`config.mk`:
```
export PLATFORM = asap7
export DESIGN_NAME = exception_trap_sequencer
export DESIGN_NICKNAME = d
export VERILOG_FILES = /design/src/rtl/exception_trap_sequencer_pkg.sv /design/src/rtl/exception_trap_sequencer_exc_oldest_sel.sv /design/src/rtl/exception_trap_sequencer.sv
export SDC_FILE = /design/constraint.sdc
export NUM_CORES = 1
export LEC_CHECK = 0
export ABC_AREA = 1
export BUFFER_PORTS_ARGS = -buffer_cell BUFx2_ASAP7_75t_R
export CORE_MARGIN = 2
export CORE_UTILIZATION = 45
export CORNER = BC
export DETAILED_ROUTE_END_ITERATION = 8
export GPL_TIMING_DRIVEN = 0
export PLACE_DENSITY = 0.74
export SLEW_MARGIN = 20
export SYNTH_ARGS = -nofsm -noshare
export SYNTH_HDL_FRONTEND = slang
export SYNTH_SLANG_ARGS = --single-unit
```
`constraint.sdc`:
```
# times in ps, capacitances in fF
create_clock -name i_clk -period 330 [get_ports i_clk]
set_input_delay 66 -clock i_clk [delete_from_list [all_inputs] [get_ports i_clk]]
set_output_delay 66 -clock i_clk [all_outputs]
set_load 0.5 [all_outputs]
```
`src/rtl/exception_trap_sequencer_pkg.sv`:
```
// Shared constants for the trap sequencer: exception codes, FSM states, sizing helper.
package exception_trap_sequencer_pkg;

  // RISC-V synchronous exception causes (4-bit slice of mcause)
  localparam logic [3:0] E_FETCH_ADDR_MISALIGNED = 4'd0;
  localparam logic [3:0] E_FETCH_ACCESS_FAULT    = 4'd1;
  localparam logic [3:0] E_ILLEGAL_INSTR         = 4'd2;
  localparam logic [3:0] E_BREAKPOINT            = 4'd3;
  localparam logic [3:0] E_LOAD_ADDR_MISALIGNED  = 4'd4;
  localparam logic [3:0] E_LOAD_ACCESS_FAULT     = 4'd5;
  localparam logic [3:0] E_STORE_ADDR_MISALIGNED = 4'd6;
  localparam logic [3:0] E_STORE_ACCESS_FAULT    = 4'd7;
  localparam logic [3:0] E_ECALL                 = 4'd11;
  // Reserved cause value reused as "no exception"
  localparam logic [3:0] NO_E                    = 4'd14;

  typedef enum logic [2:0] {
    ST_IDLE,
    ST_FLUSH,
    ST_REQ,
    ST_REDIRECT,
    ST_LOCKED
  } trap_state_e;

  // Index width that stays legal for a single stage
  function automatic int idx_width(input int n);
    return (n > 1) ? $clog2(n) : 1;
  endfunction

endpackage

```
`src/rtl/exception_trap_sequencer_exc_oldest_sel.sv`:
```
// Combinational picker: the highest-index (oldest) stage with a live exception.
module exc_oldest_sel
  import exception_trap_sequencer_pkg::*;
#(
  parameter int XLEN       = 32,
  parameter int NUM_STAGES = 2,
  parameter int IDX_W      = idx_width(NUM_STAGES)
) (
  input  logic [4*NUM_STAGES-1:0]    exc_code,
  input  logic [XLEN*NUM_STAGES-1:0] exc_pc,
  input  logic [XLEN*NUM_STAGES-1:0] exc_tval,
  output logic                       valid,
  output logic [IDX_W-1:0]           idx,
  output logic [3:0]                 code,
  output logic [XLEN-1:0]            pc,
  output logic [XLEN-1:0]            tval
);

  // Ascending scan; later (older) stages overwrite earlier hits
  always_comb begin
    valid = 1'b0;
    idx   = '0;
    code  = NO_E;
    pc    = '0;
    tval  = '0;
    for (int s = 0; s < NUM_STAGES; s++) begin
      if (exc_code[4*s +: 4] != NO_E) begin
        valid = 1'b1;
        idx   = IDX_W'(s);
        code  = exc_code[4*s +: 4];
        pc    = exc_pc[XLEN*s +: XLEN];
        tval  = exc_tval[XLEN*s +: XLEN];
      end
    end
  end

endmodule

```
`src/rtl/exception_trap_sequencer.sv`:
```
// Trap sequencer: capture oldest exception, flush, CSR handshake, redirect, lock on fault.
module exception_trap_sequencer
  import exception_trap_sequencer_pkg::*;
#(
  parameter int              XLEN        = 32,
  parameter int              NUM_STAGES  = 2,
  parameter logic [XLEN-1:0] TRAP_VEC    = '0,
  parameter int              ACK_TIMEOUT = 15,
  parameter int              CNT_W       = 8
) (
  input  logic                       i_clk,
  input  logic                       i_rst,
  input  logic                       i_stall,
  input  logic [4*NUM_STAGES-1:0]    i_exc_code,
  input  logic [XLEN*NUM_STAGES-1:0] i_exc_pc,
  input  logic [XLEN*NUM_STAGES-1:0] i_exc_tval,
  input  logic                       i_in_trap,
  input  logic                       i_trap_ack,
  output logic [NUM_STAGES-1:0]      o_flush,
  output logic                       o_trap_req,
  output logic [3:0]                 o_mcause,
  output logic [XLEN-1:0]            o_mepc,
  output logic [XLEN-1:0]            o_mtval,
  output logic                       o_pc_redirect,
  output logic [XLEN-1:0]            o_redirect_target,
  output logic                       o_locked,
  output logic [CNT_W-1:0]           o_trap_count
);

  localparam int IDX_W = idx_width(NUM_STAGES);
  // Counter only needs to reach ACK_TIMEOUT-1: the last silent cycle locks
  localparam int TO_W  = (ACK_TIMEOUT > 1) ? $clog2(ACK_TIMEOUT) : 1;

  trap_state_e             state;
  logic [TO_W-1:0]         to_cnt;
  logic                    sel_valid;
  logic [IDX_W-1:0]        sel_idx;
  logic [3:0]              sel_code;
  logic [XLEN-1:0]         sel_pc;
  logic [XLEN-1:0]         sel_tval;
  logic [NUM_STAGES-1:0]   sel_mask;

  exc_oldest_sel #(
    .XLEN       (XLEN),
    .NUM_STAGES (NUM_STAGES),
    .IDX_W      (IDX_W)
  ) u_sel (
    .exc_code (i_exc_code),
    .exc_pc   (i_exc_pc),
    .exc_tval (i_exc_tval),
    .valid    (sel_valid),
    .idx      (sel_idx),
    .code     (sel_code),
    .pc       (sel_pc),
    .tval     (sel_tval)
  );

  // Flush the winning stage and everything younger than it
  always_comb begin
    sel_mask = '0;
    for (int s = 0; s < NUM_STAGES; s++)
      sel_mask[s] = (s <= int'(sel_idx));
  end

  // Sequencer FSM with registered outputs and capture registers
  always_ff @(posedge i_clk) begin
    if (i_rst) begin
      state             <= ST_IDLE;
      to_cnt            <= '0;
      o_flush           <= '0;
      o_trap_req        <= 1'b0;
      o_mcause          <= '0;
      o_mepc            <= '0;
      o_mtval           <= '0;
      o_pc_redirect     <= 1'b0;
      o_redirect_target <= '0;
      o_locked          <= 1'b0;
      o_trap_count      <= '0;
    end else begin
      o_pc_redirect     <= 1'b0;
      o_redirect_target <= '0;
      case (state)
        ST_IDLE: begin
          if (!i_stall && sel_valid) begin
            o_mcause <= sel_code;
            o_mepc   <= sel_pc;
            o_mtval  <= sel_tval;
            if (i_in_trap) begin
              state    <= ST_LOCKED;
              o_locked <= 1'b1;
              o_flush  <= '1;
            end else begin
              state   <= ST_FLUSH;
              o_flush <= sel_mask;
            end
          end
        end
        ST_FLUSH: begin
          state      <= ST_REQ;
          o_flush    <= '1;
          o_trap_req <= 1'b1;
          to_cnt     <= '0;
        end
        ST_REQ: begin
          // Ack is checked first so it wins over a coincident timeout
          if (i_trap_ack) begin
            state             <= ST_REDIRECT;
            o_trap_req        <= 1'b0;
            o_flush           <= '0;
            o_pc_redirect     <= 1'b1;
            o_redirect_target <= TRAP_VEC;
            if (o_trap_count != '1)
              o_trap_count <= o_trap_count + CNT_W'(1);
          end else if (to_cnt == TO_W'(ACK_TIMEOUT - 1)) begin
            state      <= ST_LOCKED;
            o_trap_req <= 1'b0;
            o_locked   <= 1'b1;
          end else begin
            to_cnt <= to_cnt + TO_W'(1);
          end
        end
        ST_REDIRECT: state <= ST_IDLE;
        ST_LOCKED:   state <= ST_LOCKED;
        default:     state <= ST_IDLE;
      endcase
    end
  end

endmodule
```
* Yosys cells after proc, flatten, opt, wreduce, memory -nomap -nowiden *
Index checks and enable logic that the tools add are counted.
W data, S select, Z words.

storage, ports and cells
  register bits = 88
  bits of input ports = 141
  output and inout port bits = 113
  word-level logic and storage cells = 72

operators by class
  $add $sub $neg = 2
  $lt $le $gt $ge = 1
  eq/ne operators = 14
  muxes and demuxes = 30
  bitwise logic cells = 1
  reduce and logical (&&, ||, !) cells = 14

operators by type and width
  kind                   number
  $mux W32               4
  $mux W4                4
  $mux W3                4
  $ne A2 B2 Y1 const B   6
  $pmux W3 S4            1
  $mux W1                10
  $reduce_and A3 Y1      3
  $add A8 B1 Y8 const B  1
  $ne A4 B4 Y1 const B   2
  $ne A8 B8 Y1 const B   1
  $pmux W4 S2            1
  $mux W2                3
  $pmux W2 S3            1
  $reduce_and A2 Y1      3
  $reduce_and A5 Y1      1
  $add A4 B1 Y4 const B  1
  $eq A4 B4 Y1 const B   1
  $pmux W1 S2            2
  $reduce_bool A2 Y1     2
  $eq A3 B1 Y1 const B   1
  $eq A3 B2 Y1 const B   1
  $eq A3 B3 Y1 const B   1
  $logic_not A3 Y1       1
  $ne A3 B3 Y1 const B   1
  6 further kinds        6

* Logic depth before layout (Yosys ltp) *
Gate-level depths: netlist of run 1.

  depth in word-level cells = 6
  gate-level depth with buffers = 9
  depth with buffers taken out = 8

* Hierarchy *
From an unflattened synthesis of run 1, not the netlist that was laid out.

second synthesis, totals
  cells, all modules = 726
  area total of the unflattened synthesis = 87.072 um2

modules (own cells, without submodules)
  module                    instances  cells each  area an instance (um2)  seq. area each (um2)
  exception_trap_sequencer  1          479         59.093                  25.661
  exc_oldest_sel            1          247         27.979                  0.000

* Worst setup path after synthesis of run 1 *
Ideal clock, no wire load.

  path type = input -> register
  start = in i_exc_code[4]
  end = reg o_mtval[6]
  library setup time = 15.3 ps
  data arrival time = 180.5 ps
  required time = 314.7 ps
  path slack = 134.1 ps
  stages = 9
  buffers on the path = 2
  cell sequence = INVx2 -> NAND2x2 -> NOR2x2 -> AOI21x1 -> NAND2x2 -> BUFx12f -> BUFx12f -> OAI21x1 -> NOR2x1

between the ends
  word-level cells in the longest chain between the ends = 4
  elaborated cells on any way between the ends = 5
  those cells by class = 1 x eq/ne; 2 x mux; 2 x reduce/logical

RTL lines
  what                                RTL line                                       RTL
  start, declared                     exception_trap_sequencer.sv:14                 input logic [4*NUM_STAGES-1:0] i_exc_code,
  $ne A4 B4 Y1 *                      exception_trap_sequencer_exc_oldest_sel.sv:27  if (exc_code[4*s +: 4] != NO_E) begin
  $mux W1                             exception_trap_sequencer_exc_oldest_sel.sv:27
  $logic_and A1 B1 Y1                 exception_trap_sequencer.sv:84                 if (!i_stall && sel_valid) begin
  $reduce_and A2 Y1 (no source line)  -
  end signal, assigned                exception_trap_sequencer.sv:87                 o_mtval <= sel_tval;
  end, declared                       exception_trap_sequencer.sv:23                 output logic [XLEN-1:0] o_mtval,

Every way passes the cells marked *; elsewhere a longest branch is shown, timed or not.
A chain may end at the register's enable or synchronous reset.

* Worst setup path after layout of run 1 *
  start = reg state[1]
  end = reg o_mepc[1]

between the ends
  word-level cells in the longest chain between the ends = 2

RTL lines
  what                                RTL line                        RTL
  start, declared                     exception_trap_sequencer.sv:34  trap_state_e state;
  start signal, assigned              exception_trap_sequencer.sv:68  state <= ST_IDLE;
  start signal, assigned              exception_trap_sequencer.sv:89  state <= ST_LOCKED;
  start signal, assigned              exception_trap_sequencer.sv:93  state <= ST_FLUSH;
  $logic_not A3 Y1                    exception_trap_sequencer.sv:82  case (state)
  $reduce_and A2 Y1 (no source line)  -
  end signal, assigned                exception_trap_sequencer.sv:86  o_mepc <= sel_pc;
  end, declared                       exception_trap_sequencer.sv:22  output logic [XLEN-1:0] o_mepc,

No other way between the ends.

==> results of run 1 <==
flip-flops by register name, summed over array words and instances, names as in the netlist:
register       cells
to_cnt             4
o_mtval           32
o_pc_redirect      1
o_flush            2
o_mcause           4
state              3
o_trap_count       8
o_trap_req         1
o_locked           1
o_mepc            32
synth_stat cells (all sizes together):
cell type / n
NAND2: 100
AOI221: 1
INV: 168
OAI21: 137
AO21: 7
AOI21: 19
OR4: 1
NOR3: 3
OA22: 1
AND3: 3
NOR2: 90
XOR2: 1
AND2: 73
OA21: 5
OR2: 2
TIELO: 1
AND4: 1
NAND3: 1
OAI22: 1
BUF: 69
DFFHQN: 88
metrics by stage:
| step | power [mW] | util | setup WS (ps) | instances |
|---|---|---|---|---|
| 5_1_grt | 1.39 | 0.585 | 115 | 1139 |
| 2_1_floorplan | 0.874 | - | 134 | 803 |
| 4_1_cts | 1.35 | 0.585 | 124 | 1139 |
| 3_5_place_dp | 1.00 | 0.570 | 96.2 | 1123 |
| 3_3_place_gp | 1.00 | 0.570 | 97.7 | 1123 |
| 6_report | 1.34 | 0.585 | 124 | 1139 |
power breakdown:
| group | internal (mW) | switching [mW] |
|---|---|---|
| logic | 0.243 | 0.233 |
| clock network | 0.202 | 0.152 |
| registers | 0.478 | 0.0291 |
worst max-delay path, delay by kind of cell (launching register included):
kind	cells	cell delay [ps]
compound gates	1	9
simple gates	3	62
flops	1	50
buf+inv	3	67
final cells by class:
cell class	count	area (um^2)
inverter	168	7.38
buffer	69	6.63
tap	100	2.92
tie	32	1.40
timing repair buffer	220	16.0
multi-input combinational	446	44.6
sequential	88	25.7
clock buffer	14	2.42
fill	1105	76.2
clock inverter	2	0.423
layer usage:
layer	vias up	wire, um	track usage
M1	2759	-	-
M2	3096	802	0.171
M3	342	873	0.141
M4	158	195	0.0359
M5	0	171	0.0427
M6	0	0	0
M7	-	0	0
path summary, 6_finish.rpt:
check | depth (start not counted) | slack (ps) | from | endpoint
worst max register to register | 7 | 124 | state[1]$_SDFFE_PP0P_ | o_mepc[1]$_SDFFE_PP0P_
worst min register to register | 1 | 37 | o_trap_count[7]$_SDFFE_PP0P_ | o_trap_count[7]$_SDFFE_PP0P_
worst min-delay path | 2 | 36 | i_rst | o_trap_req$_SDFFE_PP0P_
worst max-delay path | 7 | 124 | state[1]$_SDFFE_PP0P_ | o_mepc[1]$_SDFFE_PP0P_
logic make-up (layout without fill, tap and decap cells):
logic type                after synthesis  count (layout)
DFF                                    88              88
other                                   1              32
buffers and inverters                 237             473
xor gates and xnor gates                1               1
and+or+nand+nor                       274             274
AOI/OAI and AO/OA                     171             171
==> results.sh, run 1 <==
export IMPL_status="finished, final reports clean"
export IMPL_finalSetupTns_ps=0
export IMPL_grt_max_degree=16
export IMPL_synth_simple_gate_area_share=0.292
export IMPL_maxCapViolCount=0
export IMPL_hpwl_um=1730
export IMPL_die_x_um=17.7
export IMPL_worstPathRequired_ps=370
export IMPL_vias_per_cell=5.58
export IMPL_start_kind="flop"
export IMPL_hold_path_class="in -> reg"
export IMPL_grt_overflow_total=0
export IMPL_firstDrtPassIters=4
export IMPL_power_density_mw_per_mm2=12400
export IMPL_cts_hold_buffers_added=0
export IMPL_synthAdderAreaFrac=0
export IMPL_gp_congestion=0.547
export IMPL_fmaxAchievable_mhz=4860
export IMPL_ir_drop_v=0.00396
export IMPL_wire_per_inst_um=1.79
export IMPL_ys_warn_count=1
export IMPL_grt_use_total=0.0791
export IMPL_ys_seq_elements=88
export IMPL_syn_inst=772
export IMPL_cp_cell_sequence="INVx1 -> NOR2x1 -> NAND2x2 -> BUFx12f -> BUFx12f -> OAI21x1 -> NOR2x1"
export IMPL_mostFrequentLayoutCells="270 x BUFx2, 166 x INVx1, 137 x OAI21x1"
export IMPL_dieArea_um2=313
export IMPL_synthXorXnorAreaFrac=0.00190
export IMPL_rsz0062_at_grt="no"
export IMPL_tritoncts="done"
export IMPL_final_common_cell="BUFx2"
export IMPL_ctsResizeCount=0
export IMPL_drv_slew=0
export IMPL_grt_pass1_vias=6222
export IMPL_synth_compound_area_share=0.235
export IMPL_clk_latency_ps=50
export IMPL_clockRootBuffer="BUFx4"
export IMPL_whs_ps=36.2
export IMPL_routed_wl_um=2040
export IMPL_vias=6355
export IMPL_antennaDiodeCount=0
export IMPL_layout_min_cycle_time_ps=206
export IMPL_worst_pin_slew_ps=54.6
export IMPL_design_area_um2=107
export IMPL_synth_seq_area_share=0.304
export IMPL_ant_nets=0
export IMPL_area_delta_synth_final_pct=27.5
export IMPL_initial_core_util=0.459
export IMPL_max_stage_delay_ps=50
export IMPL_rows=50
export IMPL_path_clk_slew_ps=22
export IMPL_slew_headroom=0.829
export IMPL_p_leak_nw=64.0
export IMPL_slowest_stage="DFFHQNx1"
export IMPL_io_buffer_count=220
export IMPL_drc=0
export IMPL_fin_nets=1175
export IMPL_htreeDepth=3
export IMPL_die_h_um=17.7
export IMPL_finalHoldViolations=0
export IMPL_design_core_area_um2=184
export IMPL_setup_viol=0
export IMPL_critPathMaxFanout=10
export IMPL_cts_setup_buffers=0
export IMPL_worstSetupPathType="reg -> reg"
export IMPL_grt_first_pass_wirelength_um=3220
export IMPL_syn_area_per_cell_um2=0.109
export IMPL_endpoint_kind="flop"
export IMPL_synth_top_cell_by_area="DFFHQNx1"
export IMPL_syn_area_um2=84.3
export IMPL_num_io_pins=254
export IMPL_clock_skew_ps=4.41
export IMPL_clock_path_buffers=2
export IMPL_synth_area_leaders="DFFHQNx1 30%, OAI21x1 19%, NAND2x1 10%, NOR2x1 9.1%, INVx1 8.6%"
export IMPL_yosysTopAreaCellShare=0.304
export IMPL_clock_sinks=88
export IMPL_cts_buffers=9
export IMPL_placed_area_um2=105
export IMPL_synth_cell_types=27
export IMPL_dr_first_iter_drc_count=58
export IMPL_worstPathArrival_ps=246
export IMPL_synth_comb_area_leader="simple AND/OR/NAND/NOR gates"
export IMPL_layout_drive_gt1_share=0.380
export IMPL_fin_crit_sh=0.623
Note: power is estimated with default switching activity, not from simulation.
==> run 2: changes to the inputs <==
clock period = 210 ps   (was 330 ps; I/O delays follow)
==> results.sh, run 2 (synthesis gave the netlist of run 1 again) <==
export IMPL_layout_drive_gt1_share=0.381
export IMPL_dr_first_iter_drc_count=68
export IMPL_worstPathRequired_ps=250
export IMPL_final_common_cell="BUFx2"
export IMPL_io_buffer_count=220
export IMPL_cts_buffers=9
export IMPL_fin_crit_sh=0.943
export IMPL_largestRegisters="o_mepc (32), o_mtval (32), o_trap_count (8)"
export IMPL_power_density_mw_per_mm2=19500
export IMPL_wire_per_inst_um=1.79
export IMPL_clock_sinks=88
export IMPL_ir_drop_v=0.00624
export IMPL_clockRootBuffer="BUFx4"
export IMPL_status="finished, final reports clean"
export IMPL_mostFrequentLayoutCells="270 x BUFx2, 166 x INVx1, 137 x OAI21x1"
export IMPL_total_power_mw=2.11
export IMPL_worstSetupPathType="reg -> reg"
export IMPL_ctsResizeCount=0
export IMPL_gp_congestion=0.547
export IMPL_rsz0062_at_grt="no"
export IMPL_clock_path_buffers=2
export IMPL_die_h_um=17.7
export IMPL_critPathMaxFanout=10
export IMPL_layout_min_cycle_time_ps=198
export IMPL_pwr_share_clk=0.264
export IMPL_combPwrFrac=0.357
export IMPL_firstDrtPassIters=4
export IMPL_path_clk_slew_ps=22
export IMPL_drv_slew=0
export IMPL_slew_headroom=0.829
export IMPL_fin_nets=1177
export IMPL_drc=0
export IMPL_sw_frac_of_total=0.309
export IMPL_design_core_area_um2=184
export IMPL_p_int_mw=1.45
export IMPL_routed_wl_um=2040
export IMPL_grt_first_pass_wirelength_um=3220
export IMPL_start_kind="flop"
export IMPL_vias=6353
export IMPL_grt_use_total=0.0791
export IMPL_hpwl_um=1730
export IMPL_endpoint_kind="flop"
export IMPL_htreeDepth=3
export IMPL_num_io_pins=254
export IMPL_fmaxAchievable_mhz=5050
export IMPL_tritoncts="done"
export IMPL_finalSetupTns_ps=0
export IMPL_initial_core_util=0.459
export IMPL_maxCapViolCount=0
export IMPL_dieArea_um2=313
export IMPL_finalNonFillerCells=1141
export IMPL_fill_cells=1102
export IMPL_seqPwrFrac=0.379
export IMPL_setup_viol=0
export IMPL_die_x_um=17.7
export IMPL_vias_per_cell=5.57
export IMPL_p_leak_nw=64.2
export IMPL_rows=50
export IMPL_grt_max_degree=16
export IMPL_area_delta_synth_final_pct=27.7
export IMPL_worst_pin_slew_ps=54.6
export IMPL_clock_skew_ps=4.42
export IMPL_grt_pass1_vias=6222
export IMPL_ant_nets=0
export IMPL_placed_cells=1123
export IMPL_antennaDiodeCount=0
export IMPL_finalHoldViolations=0
export IMPL_grt_overflow_total=0
export IMPL_clk_latency_ps=50
export IMPL_worstPathArrival_ps=238
export IMPL_p_sw_mw=0.651
export IMPL_hold_path_class="in -> reg"
## run 2: layout make-up
cell class	count	area (um^2)	share of cell area
well taps	100	2.92	0.0271
tie cells	32	1.40	0.0130
plain buffers	69	6.63	0.0616
repair buffers	222	16.3	0.151
inverters	168	7.38	0.0685
flip-flops and latches	88	25.7	0.238
clock buffers	14	2.42	0.0225
clock inverters	2	0.423	0.00393
multi-input cells	446	44.6	0.414
## run 2: layer usage
layer  track usage  wire [um]
M3           0.141        874
M4          0.0359        199
M6               0          0
M5          0.0427        171
M7               0          0
M2           0.171        796
## run 2: path summary, 6_finish.rpt
kind / startpoint / to / slack, ps / cells after the start
max: state[1]$_SDFFE_PP0P_ / o_mepc[1]$_SDFFE_PP0P_ / 12 / 7
min: i_rst / o_trap_req$_SDFFE_PP0P_ / 12 / 2
max reg2reg: state[1]$_SDFFE_PP0P_ / o_mepc[1]$_SDFFE_PP0P_ / 12 / 7
min reg2reg: o_flush[0]$_SDFFE_PP0P_ / o_flush[0]$_SDFFE_PP0P_ / 37 / 1
## run 2: timing repair
item	4_1_cts	5_1_grt
setup buffers	0	2
hold buffers	0	0
endpoints found under the setup margin	0	29
## run 2: per-stage QoR
step	worst slack, ps	cell area, um^2	hold slack (ps)	utilization
detailed placement	0.200	105	36.2	0.570
finish	11.9	108	12.0	0.586
floorplan	27.1	85.7	35.2	-
CTS	4.45	107	10.9	0.585
global placement	1.74	105	36.3	0.570
global route	4.12	108	9.04	0.586
## run 2: power by group through the flow
stage | Sequential (mW) | Clock (mW) | Combinational, mW
global route | 0.802 | 0.585 | 0.795
global placement | 0.822 | 0 | 0.751
CTS | 0.798 | 0.564 | 0.757
floorplan | 0.817 | 0 | 0.557
finish | 0.797 | 0.556 | 0.752
detailed placement | 0.822 | 0 | 0.755
## run 2: worst max-delay path: stages (launching register included)
cell	delay, ps
DFFHQNx1	50
INVx1	27
NOR2x1	26
NAND2x2	22
BUFx12f	20
BUFx12f	18
OAI21x1	9
NOR2x1	9
